### config.mk
export PLATFORM = ihp-sg13g2
export DESIGN_NAME = instruction_decode
export DESIGN_NICKNAME = d
export VERILOG_FILES = /design/src/rtl/instruction_decode.sv
export SDC_FILE = /design/constraint.sdc
export NUM_CORES = 1
export LEC_CHECK = 0
export BUFFER_PORTS_ARGS = -buffer_cell sg13g2_buf_2
export CAP_MARGIN = 20
export CORE_MARGIN = 20
export CORE_UTILIZATION = 50
export CTS_CLUSTER_DIAMETER = 100
export DETAILED_ROUTE_END_ITERATION = 8
export PLACE_DENSITY_LB_ADDON = 0.05
export SYNTH_ARGS = -nofsm -noshare
export SYNTH_HDL_FRONTEND = slang
export SYNTH_SLANG_ARGS = --single-unit
### constraint.sdc
create_clock -name Clk -period 7.5 [get_ports Clk]
set_input_delay 1.125 -clock Clk [delete_from_list [all_inputs] [get_ports Clk]]
set_output_delay 1.125 -clock Clk [all_outputs]
set_load 0.005 [all_outputs]
### src/rtl/instruction_decode.sv
// instruction_decode
//   Decode stage of the 8-bit pipelined core. It returns the jump and
//   immediate-select controls to fetch in the same cycle, latches the
//   fetched instruction into IF/ID, reads the register file and loads the
//   ID/EX register that feeds execute. It also owns the register-file write
//   port, which write-back drives.
//
// Ports
//   Clk, Reset        clock; asynchronous active-high reset
//   Instruction_Code  instruction from fetch (current cycle)
//   Imm_Data          sign-extended immediate from fetch (current cycle)
//   PCSrc, ImmSel     combinational controls returned to fetch
//   RegWrite_WB, Write_Reg_WB, Write_Data_WB   register-file write port
//   *_EX              ID/EX pipeline register outputs toward execute
module instruction_decode #(
  parameter int NUM_REGS = 8,
  parameter int WIDTH    = 8
) (
  input  logic             Clk,
  input  logic             Reset,
  input  logic [7:0]       Instruction_Code,
  input  logic [WIDTH-1:0] Imm_Data,
  output logic             PCSrc,
  output logic             ImmSel,
  input  logic             RegWrite_WB,
  input  logic [2:0]       Write_Reg_WB,
  input  logic [WIDTH-1:0] Write_Data_WB,
  output logic             Valid_EX,
  output logic [1:0]       Opcode_EX,
  output logic [2:0]       Rd_EX,
  output logic [WIDTH-1:0] Read_Data1_EX,
  output logic [WIDTH-1:0] Read_Data2_EX,
  output logic [WIDTH-1:0] Imm_EX,
  output logic             RegWrite_EX,
  output logic             ALUSrc_EX
);

  typedef enum logic [1:0] {
    OP_MOV = 2'b00,
    OP_ADD = 2'b01,
    OP_LDI = 2'b10,
    OP_JMP = 2'b11
  } opcode_e;

  // Fetch-side controls: purely combinational so fetch can redirect the PC
  // in the same cycle, which is why no flush of IF/ID is ever needed.
  opcode_e fetch_op;
  assign fetch_op = opcode_e'(Instruction_Code[7:6]);
  assign PCSrc    = (fetch_op == OP_JMP);
  assign ImmSel   = (fetch_op == OP_JMP);

  // IF/ID latch
  logic [7:0]       ifid_instr_q, ifid_instr_d;
  logic [WIDTH-1:0] ifid_imm_q,   ifid_imm_d;
  logic             ifid_valid_q, ifid_valid_d;

  always_comb begin
    ifid_instr_d = Instruction_Code;
    ifid_imm_d   = Imm_Data;
    ifid_valid_d = 1'b1;
  end

  always_ff @(posedge Clk or posedge Reset) begin
    if (Reset) begin
      ifid_instr_q <= '0;
      ifid_imm_q   <= '0;
      ifid_valid_q <= 1'b0;
    end else begin
      ifid_instr_q <= ifid_instr_d;
      ifid_imm_q   <= ifid_imm_d;
      ifid_valid_q <= ifid_valid_d;
    end
  end

  // Field extraction from the latched instruction
  opcode_e    id_op;
  logic [2:0] id_rd;
  logic [2:0] id_rs;
  assign id_op = opcode_e'(ifid_instr_q[7:6]);
  assign id_rd = ifid_instr_q[5:3];
  assign id_rs = ifid_instr_q[2:0];

  // Register file
  logic [WIDTH-1:0] regs_q [NUM_REGS];
  logic [WIDTH-1:0] regs_d [NUM_REGS];

  always_comb begin
    for (int i = 0; i < NUM_REGS; i++) begin
      regs_d[i] = regs_q[i];
    end
    if (RegWrite_WB) begin
      regs_d[Write_Reg_WB] = Write_Data_WB;
    end
  end

  // Reset is asynchronous, so a write-back arriving on the same edge that
  // Reset is asserted never lands.
  always_ff @(posedge Clk or posedge Reset) begin
    if (Reset) begin
      for (int i = 0; i < NUM_REGS; i++) begin
        regs_q[i] <= '0;
      end
    end else begin
      for (int i = 0; i < NUM_REGS; i++) begin
        regs_q[i] <= regs_d[i];
      end
    end
  end

  // Read ports with write-through bypass: a register being written this
  // cycle returns the incoming value, so decode never sees stale data.
  logic [WIDTH-1:0] rd_data1;
  logic [WIDTH-1:0] rd_data2;

  always_comb begin
    rd_data1 = regs_q[id_rd];
    rd_data2 = regs_q[id_rs];
    if (RegWrite_WB && (Write_Reg_WB == id_rd)) begin
      rd_data1 = Write_Data_WB;
    end
    if (RegWrite_WB && (Write_Reg_WB == id_rs)) begin
      rd_data2 = Write_Data_WB;
    end
  end

  // Decoded controls
  logic id_regwrite;
  logic id_alusrc;

  always_comb begin
    id_regwrite = 1'b0;
    id_alusrc   = 1'b0;
    unique case (id_op)
      OP_MOV: id_regwrite = 1'b1;
      OP_ADD: id_regwrite = 1'b1;
      OP_LDI: begin
        id_regwrite = 1'b1;
        id_alusrc   = 1'b1;
      end
      OP_JMP: id_regwrite = 1'b0;
      default: id_regwrite = 1'b0;
    endcase
    // The cleared IF/ID content after reset decodes as MOV R0,R0; gating
    // with valid keeps that bubble from claiming a register write.
    if (!ifid_valid_q) begin
      id_regwrite = 1'b0;
    end
  end

  // ID/EX register
  logic             valid_ex_q,    valid_ex_d;
  logic [1:0]       opcode_ex_q,   opcode_ex_d;
  logic [2:0]       rd_ex_q,       rd_ex_d;
  logic [WIDTH-1:0] rdata1_ex_q,   rdata1_ex_d;
  logic [WIDTH-1:0] rdata2_ex_q,   rdata2_ex_d;
  logic [WIDTH-1:0] imm_ex_q,      imm_ex_d;
  logic             regwrite_ex_q, regwrite_ex_d;
  logic             alusrc_ex_q,   alusrc_ex_d;

  always_comb begin
    valid_ex_d    = ifid_valid_q;
    opcode_ex_d   = id_op;
    rd_ex_d       = id_rd;
    rdata1_ex_d   = rd_data1;
    rdata2_ex_d   = rd_data2;
    imm_ex_d      = ifid_imm_q;
    regwrite_ex_d = id_regwrite;
    alusrc_ex_d   = id_alusrc;
  end

  always_ff @(posedge Clk or posedge Reset) begin
    if (Reset) begin
      valid_ex_q    <= 1'b0;
      opcode_ex_q   <= '0;
      rd_ex_q       <= '0;
      rdata1_ex_q   <= '0;
      rdata2_ex_q   <= '0;
      imm_ex_q      <= '0;
      regwrite_ex_q <= 1'b0;
      alusrc_ex_q   <= 1'b0;
    end else begin
      valid_ex_q    <= valid_ex_d;
      opcode_ex_q   <= opcode_ex_d;
      rd_ex_q       <= rd_ex_d;
      rdata1_ex_q   <= rdata1_ex_d;
      rdata2_ex_q   <= rdata2_ex_d;
      imm_ex_q      <= imm_ex_d;
      regwrite_ex_q <= regwrite_ex_d;
      alusrc_ex_q   <= alusrc_ex_d;
    end
  end

  assign Valid_EX      = valid_ex_q;
  assign Opcode_EX     = opcode_ex_q;
  assign Rd_EX         = rd_ex_q;
  assign Read_Data1_EX = rdata1_ex_q;
  assign Read_Data2_EX = rdata2_ex_q;
  assign Imm_EX        = imm_ex_q;
  assign RegWrite_EX   = regwrite_ex_q;
  assign ALUSrc_EX     = alusrc_ex_q;

endmodule
==> flow_summary.ini, run 1 <==
[outcome]
run_status = finished, violations left
failed_checks = fanout limit

[cts]
root_buffer = buf_4
cts_tree = built
numClockSinks = 113
post_cts_resized = 0
clk_latency_ns = 0.43
cts_buffer_depth = 3
cts_buffers = 49
h-tree-depth = 5
postCtsHoldBufs = 0
clk_pin_slew_ns = 0.03
postCtsSetupBuffers = 0

[logic_synthesis]
synthesis.instances = 299
synth_top_flop_cell = dfrbpq_1
synth_top_cells_by_area = dfrbpq_1 (59%), mux2_1 (19%), mux4_1 (13%), buf_16 (2.9%), buf_4 (1.4%)
synth_top_area_cell = dfrbpq_1
seq_area_frac_synth_pct = 59.2
ys_top_cells_by_count = dfrbpq_1 (113), mux2_1 (96), mux4_1 (32), buf_1 (9), buf_4 (9)
ys.warnings.count = 1
synth_most_common_cell = dfrbpq_1
postSynthAreaPerCell_um2 = 31.3
synth_seq_cells = 113
syn_nets = 329
netlist_area_mm2 = 0.00936
ys_types = 22
synth.top_cell.area_share_pct = 59.2

[drt]
first_pass_iters = 6
drtIter0Drc = 92
ant_nets = 0
via_count = 2788
wire_per_inst_um = 37.1
wirelength_um = 15900
drc_errors = 0
vias_per_cell = 6.50

[final_layout]
fin_area_mm2 = 0.0105
drive_above_1_share_pct = 26.3
multi_input_area_mm2 = 0.00320
stdcell_count = 429
fill_cells = 870
regArea_mm2 = 0.00554
num_antenna_cells = 0
syn_to_final_growth_pct = 12.5
layout.nets = 446

[grt]
overflow = 0
grt_max_degree = 17
antenna_found_initial = 0
track_usage_pct = 6.99
grt_pass1_vias = 3112
grt_pass1_wl_um = 23500

[placement]
placed_cell_area_mm2 = 0.00958
io_buffers = 63
place_congestion = 0.501
dp_cells = 365
hpwl_um = 10800

[die]
core_area_mm2 = 0.0180
start_util_pct = 51.9
dieHeight_um = 177
taps = 0
dieArea_mm2 = 0.0313
io_pins = 64
die_w_um = 177
num_rows = 35

[sta]
hold_viol = 0
slew_headroom_pct = 58.3
fin_hold_ws_ns = 0.194
tightest_slew_ns = 1.05
period_minus_slack_ns = 2.47
drv_fanout = 1
final.period_utilization_pct = 33.0
finalMaxSlewViolations = 0
setup_viol = 0
finalSetupTns_ns = 0
max_clock_freq_mhz = 405
fin_skew_ns = 0.0137
rsz0062_at_grt = no

[worst_setup_path]
worstPathArrival_ns = 1.35
required_ns = 6.38
critPathLaunchType = input port
end_kind = primary output
crit_path_max_fanout = 2
critPathKind = input port to primary output

[hold_path]
holdCritPathClass = register to register

[job]
cap_viol_max_count = 0

[power_and_ir_drop]
p_leak_uw = 0.549
p_per_area_mw_per_mm2 = 159
ir_worst_vdd_mv = 1.56
worst max-delay path, cell delays in order:
cell and delay [ns]:
buf_2 0.05, and2_1 0.09, buf_2 0.08
metrics by stage:
step	worst slack, ns	util, %	total power [uW]
floorplan	4.23	-	1120
global placement	4.86	53.1	1170
detailed placement	4.87	53.1	1170
CTS	5.03	58.3	1680
global route	5.01	58.3	1730
finish	5.03	58.3	1670
cells by family (layout without fill, tap and decap cells):
group | count (synthesis) | in the layout | share of synthesized area, %
buffers and inverters | 35 | 165 | 6.54
XOR/XNOR | 6 | 6 | 0.931
AO/OA/AOI/OAI | 1 | 1 | 0.0970
multiplexers | 128 | 128 | 31.7
AND/OR/NAND/NOR | 15 | 15 | 1.53
flip-flops | 113 | 113 | 59.2
other | 1 | 1 | 0.0776
flip-flops by register name (all words and copies together) (netlist names):
name           count
ifid_instr_q       8
Opcode_EX          2
ifid_valid_q       1
Read_Data1_EX      8
Rd_EX              3
regs_q            64
Read_Data2_EX      8
Valid_EX           1
ifid_imm_q         8
RegWrite_EX        1
Imm_EX             8
ALUSrc_EX          1
worst paths after layout:
kind | end | cells past startpoint | from | slack, ns
setup reg to reg | Read_Data2_EX[6] | 3 | ifid_instr_q[2] | 5.71
hold / removal | Imm_EX[7] | 0 | ifid_imm_q[7] | 0.19
setup / recovery | PCSrc | 3 | Instruction_Code[7] | 5.03
hold reg to reg | Imm_EX[7] | 0 | ifid_imm_q[7] | 0.19
min in group asynchronous | ifid_imm_q[2] | 2 | Reset | 1.01
max in group asynchronous | Read_Data2_EX[2] | 6 | Reset | 5.40
power breakdown:
group / internal (uW) / switching (uW)
Sequential: 942 / 42.3
Combinational: 121 / 57.8
Clock: 322 / 186
layout by cell type, fill, tap and decap left out, drive strengths merged, types with 2 or more instances in the layout:
cell | netlist | routed
buf | 31 | 146
dfrbpq | 113 | 113
inv | 4 | 19
mux2 | 96 | 96
mux4 | 32 | 32
nand2 | 2 | 2
nand3 | 2 | 2
nand4 | 3 | 3
nor2b | 2 | 2
nor3 | 2 | 2
xnor2 | 6 | 6
layer usage:
metal	track usage (%)	wire length, um	up-vias
Metal3	11.9	7460	27
Metal1	-	-	1470
Metal5	0	11	-
Metal4	0	111	2
Metal2	16.6	8340	1289
layout make-up:
type / count / area share (%)
Clock inverter: 15 / 0.776
Multi-Input combinational cell: 150 / 30.4
Timing Repair Buffer: 97 / 7.78
Sequential cell: 113 / 52.6
Clock buffer: 49 / 8.14
Inverter: 4 / 0.207
Tie cell: 1 / 0.0690
Power figures use the tool's default switching activity.
==> inputs of run 2 (changes only) <==
- ABC_AREA: unset -> 1
- clock period: 7.5 -> 2.1 ns (I/O delays scaled with it)
==> run 2 against run 1 <==
  * The run still ends with fanout limit unresolved
  * Critical path depth is 5 higher
  * Synthesized area increased by 9.8%
  * Via count grew 74%
  * Global-route usage up 2.1 points
  * Register-to-register slack got worse by 4.9 ns
  * Routed wire length increased by 39%
  * Sequential power rose to 3.4 times the previous value
  * Critical endpoint is now Read_Data2_EX[0]
  * Largest cell class unchanged
==> flow_summary.ini, run 2 <==
[grt]
track_usage_pct = 9.05
grt_pass1_wl_um = 34300
grtUsagemetal2_pct = 20.0
grtUsagemetal3_pct = 16.4
grt_pass1_vias = 5129
grt_max_degree = 17
antenna_found_initial = 0
use_metal4_pct = 0.175
top_usage_layer = Metal2
overflow = 0

[logic_synthesis]
netlist_area_mm2 = 0.0103
synth_top_flop_cell = dfrbpq_1
syn_nets = 715
seq_area_frac_synth_pct = 53.9
synth.top_cell.area_share_pct = 53.9
synth_top_area_cell = dfrbpq_1
ys_types = 21
postSynthAreaPerCell_um2 = 15.0
synthesis.instances = 685
synth_most_common_cell = nand2_1
synth_seq_cells = 113
ys_top_cells_by_count = nand2_1 (208), dfrbpq_1 (113), nand3_1 (98), inv_1 (77), o21ai_1 (63)
synth_top_cells_by_area = dfrbpq_1 (54%), nand2_1 (15%), nand3_1 (8.7%), o21ai_1 (5.6%), inv_1 (4.1%)
ys.warnings.count = 1

[outcome]
failed_checks = fanout limit
run_status = finished, violations left

[worst_setup_path]
critPathMostFrequentCell = buf_1
r2r_end = Read_Data2_EX[0]
crit_slowest_cell = dfrbpq_1
critPathKind = register to register
path_cells = buf_1, buf_1, buf_1, nor2b_1, nand2_1, nand3_1, nand3_1, nand2_1
end_kind = register
timing.rr.start = ifid_instr_q[2]
crit_path_max_incr_delay_ns = 0.25
crit_path_max_fanout = 8
r2r_slack_ns = 0.77
worstPathArrival_ns = 1.57
required_ns = 2.34
critPathLaunchType = register
reg2reg_depth = 8

[power_and_ir_drop]
ir_worst_vdd_mv = 7.27
p_leak_uw = 0.558
p_per_area_mw_per_mm2 = 580

[die]
dieHeight_um = 183
io_pins = 64
num_rows = 37
core_area_mm2 = 0.0200
die_w_um = 183
start_util_pct = 51.3
taps = 0
dieArea_mm2 = 0.0336

[final_layout]
largest_reg_flops = 64
fin_area_mm2 = 0.0124
drive_above_1_share_pct = 17.4
largest-register = regs_q
utilization_pct = 62.1
syn_to_final_growth_pct = 20.9
mostFrequentLayoutCell = nand2_1
layout.nets = 856
mostFrequentLayoutCells = nand2_1 (208), dfrbpq_1 (113), nand3_1 (98)
num_antenna_cells = 0

[cts]
clk_pin_slew_ns = 0.02
cts_buffer_depth = 3
numClockSinks = 113
h-tree-depth = 5
root_buffer = buf_8
cts_tree = built
cts_buffers = 49
clk_latency_ns = 0.37

[placement]
placed_cell_area_mm2 = 0.0108
place_congestion = 0.518
place_ws_ns = 0.772
hpwl_um = 17000
io_buffers = 63

[hold_path]
holdCritPathClass = input port to register
hold_start = Instruction_Code[3]
holdPathStages = 1
holdPathEnd = ifid_instr_q[3]

[drt]
via_count = 4841
drtIter0Drc = 200
wirelength_um = 22200
drc_errors = 0
vias_per_cell = 5.77
ant_nets = 0
first_pass_iters = 4
wire_per_inst_um = 26.5

[sta]
final.period_utilization_pct = 63.2
finalSetupTns_ns = 0
slew_headroom_pct = 90.1
drv_fanout = 1
hold_viol = 0
tightest_slew_ns = 0.247
max_clock_freq_mhz = 754
setup_ws_ns = 0.773
setup_viol = 0
rsz0062_at_grt = no
fin_skew_ns = 0.00731
finalMaxSlewViolations = 0
period_minus_slack_ns = 1.33

[job]
cap_viol_max_count = 0
run 2: worst max-delay path by stage:
stage / depth (start not counted) / slack (ns) / startpoint / endpoint
floorplan: 1 / 0.59 / Reset / ALUSrc_EX
global placement: 8 / 0.79 / ifid_instr_q[2] / Read_Data2_EX[2]
detailed placement: 7 / 0.77 / Write_Reg_WB[0] / regs_q[39]
CTS: 8 / 0.82 / ifid_instr_q[2] / Read_Data2_EX[1]
global route: 8 / 0.66 / ifid_instr_q[2] / Read_Data2_EX[0]
finish: 8 / 0.77 / ifid_instr_q[2] / Read_Data2_EX[0]
run 2: power by group:
| part | internal [uW] | switching (uW) | total [uW] |
|---|---|---|---|
| clock | 2270 | 898 | 3170 |
| combinational | 243 | 411 | 655 |
| sequential | 3280 | 100 | 3380 |
| total | 5790 | 1410 | 7200 |
run 2: layout make-up:
cell class | instances | area [um2]
fillers | 1057 | 7590
tie cells | 1 | 7.26
inverters | 84 | 497
clock buffers | 49 | 1500
multi-input cells | 444 | 3700
flip-flops and latches | 113 | 5540
repair buffers | 133 | 1100
clock inverters | 15 | 81.6
run 2: critical path, delay by kind of cell (launching register included):
family	cells	cell delay (ns)
buf+inv	3	0.58
flops	1	0.25
simple gates	5	0.38
run 2: routing by layer:
layer   routed length (um)  vias up
Metal4                 532        0
Metal3               11300       82
Metal2               10400     2247
Metal5                   0        -
Metal1                   -     2512
run 2: cells by family after synthesis:
group / Yosys count / share of synthesized area (%)
AOI/OAI and AO/OA: 66 / 5.83
and+or+nand+nor: 374 / 29.6
xor gates and xnor gates: 4 / 0.565
DFF: 113 / 53.9
other: 1 / 0.0707
buffers and inverters: 127 / 10.0
run 2: what timing repair did:
item	CTS	global route
resized for setup	0	0
endpoints found under the hold margin	2	0
setup buffers	0	0
hold buffers	2	0
run 2: metrics by stage:
| step | total power [uW] | instances | hold WS (ns) |
|---|---|---|---|
| 2_1_floorplan | 3800 | 685 | 0.184 |
| 3_3_place_gp | 4030 | 773 | 0.185 |
| 3_5_place_dp | 4040 | 773 | 0.184 |
| 4_1_cts | 7230 | 839 | 0.00253 |
| 5_1_grt | 7460 | 839 | 0.00881 |
| 6_report | 7210 | 839 | 0.0414 |
==> inputs of run 3 (changes only) <==
- clock period: 2.1 -> 1.08 ns (I/O delays scaled with it)
==> run 3 against run 2 <==
  * Largest cell class unchanged
  * The run still ends with fanout limit unresolved
  * Sequential cell count is the same
  * Critical path depth grew 1
  * Core utilization grew 3.5 points
  * Critical endpoint is now Read_Data1_EX[1]
==> flow_summary.ini, run 3 (same netlist as run 2, synthesis figures left out) <==
[outcome]
run_status = finished, violations left
failed_checks = fanout limit

[cts]
numClockSinks = 113
cts_tree = built
cts_buffer_depth = 3
root_buffer = buf_8
h-tree-depth = 5
cts_buffers = 49
clk_pin_slew_ns = 0.02
clk_latency_ns = 0.37

[placement]
placed_cell_area_mm2 = 0.0112
place_congestion = 0.519
dp_cells = 790
place_ws_ns = -0.0406
io_buffers = 63
hpwl_um = 17500

[hold_path]
holdPathEnd = regs_q[5]
holdPathStages = 3
hold_start = Write_Data_WB[5]
holdCritPathClass = input port to register

[grt]
grt_pass1_wl_um = 35100
grt_pass1_vias = 5206
track_usage_pct = 9.33
grt_max_degree = 17
overflow = 0
antenna_found_initial = 0

[final_layout]
regArea_mm2 = 0.00554
fill_cells = 1018
mostFrequentLayoutCell = nand2_1
largest-register = regs_q
multi_input_area_mm2 = 0.00370
drive_above_1_share_pct = 21.1
num_antenna_cells = 0
largest_reg_flops = 64
layout.nets = 892
mostFrequentLayoutCells = nand2_1 (208), dfrbpq_1 (109), nand3_1 (98)
fin_area_mm2 = 0.0131
stdcell_count = 875
syn_to_final_growth_pct = 27.8

[sta]
max_clock_freq_mhz = 981
fin_skew_ns = 0.0137
hold_viol = 0
finalSetupTns_ns = 0
setup_ws_ns = 0.0602
slew_headroom_pct = 89.7
tightest_slew_ns = 0.257
drv_fanout = 1
period_minus_slack_ns = 1.02
finalMaxSlewViolations = 0
final.period_utilization_pct = 94.4
setup_viol = 0
rsz0062_at_grt = no

[drt]
first_pass_iters = 4
wirelength_um = 23000
ant_nets = 0
drc_errors = 0
via_count = 4947
drtIter0Drc = 232
wire_per_inst_um = 26.3
vias_per_cell = 5.65

[worst_setup_path]
path_cells = buf_8, buf_8, buf_4, buf_1, nand2_1, nand3_1, nand3_1, nand3_1, nand2_2
timing.rr.start = ifid_instr_q[5]
crit_path_max_fanout = 8
required_ns = 1.32
reg2reg_depth = 9
r2r_end = Read_Data1_EX[1]
crit_start = ifid_instr_q[5]
critPathLaunchType = register
worstPathArrival_ns = 1.26
crit_path_max_incr_delay_ns = 0.21
critPathMostFrequentCell = nand3_1
end_kind = register
crit_slowest_cell = dfrbpq_2
r2r_slack_ns = 0.06
critPathKind = register to register

[job]
cap_viol_max_count = 0

[die]
num_rows = 37
die_w_um = 183
dieArea_mm2 = 0.0336
start_util_pct = 51.3
taps = 0
core_area_mm2 = 0.0200
dieHeight_um = 183
io_pins = 64

[power_and_ir_drop]
p_per_area_mw_per_mm2 = 1080
p_leak_uw = 0.532
ir_worst_vdd_mv = 16.3
run 3: final cells by class:
type,instances,share of cell area [%]
clock buffers,49,11.5
clock inverters,15,0.622
inverters,84,3.82
multi-input cells,444,28.2
flip-flops and latches,113,42.2
tie cells,1,0.0553
repair buffers,169,13.6
run 3: worst max-delay path, delay by kind of cell (launching register included):
family | cells | cell delay (ns)
and+or+nand+nor | 5 | 0.32
buffers and inverters | 4 | 0.38
DFF | 1 | 0.21
run 3: metal layers:
| metal | routed length (um) | GRT usage (%) | vias up |
|---|---|---|---|
| Metal1 | - | - | 2600 |
| Metal2 | 11300 | 21.8 | 2272 |
| Metal3 | 11200 | 16.2 | 75 |
| Metal4 | 548 | 0 | 0 |
| Metal5 | 0 | 0 | - |
run 3: how the worst max path moves through the flow:
stage | slack, ns | to | depth (start not counted)
detailed placement | -0.04 | Read_Data1_EX[1] | 9
global placement | 0.03 | Read_Data2_EX[4] | 7
finish | 0.06 | Read_Data1_EX[1] | 9
floorplan | 0.22 | ALUSrc_EX | 1
CTS | 0.007 | Read_Data1_EX[1] | 9
global route | 0.004 | Read_Data1_EX[1] | 9
run 3: repair_timing:
action	in CTS	in global routing
endpoints found under the setup margin	6	11
setup buffers	0	0
resized for setup	2	7
hold endpoints to repair	19	3
hold buffers	19	2
run 3: through the flow:
stage | hold WS, ns | utilization (%) | power (uW)
final | 0.0270 | 65.6 | 14100
after global routing | 0.0321 | 65.6 | 14600
after CTS | 0.00233 | 65.3 | 14200
after detailed placement | 0.184 | 55.8 | 7920
after global placement | 0.184 | 55.7 | 7890
after floorplan | 0.184 | - | 7380
run 3: power by group:
part           internal (uW)  total, uW  switching [uW]
clock                   4420       6180            1760
sequential              6380       6570             191
combinational            561       1390             824
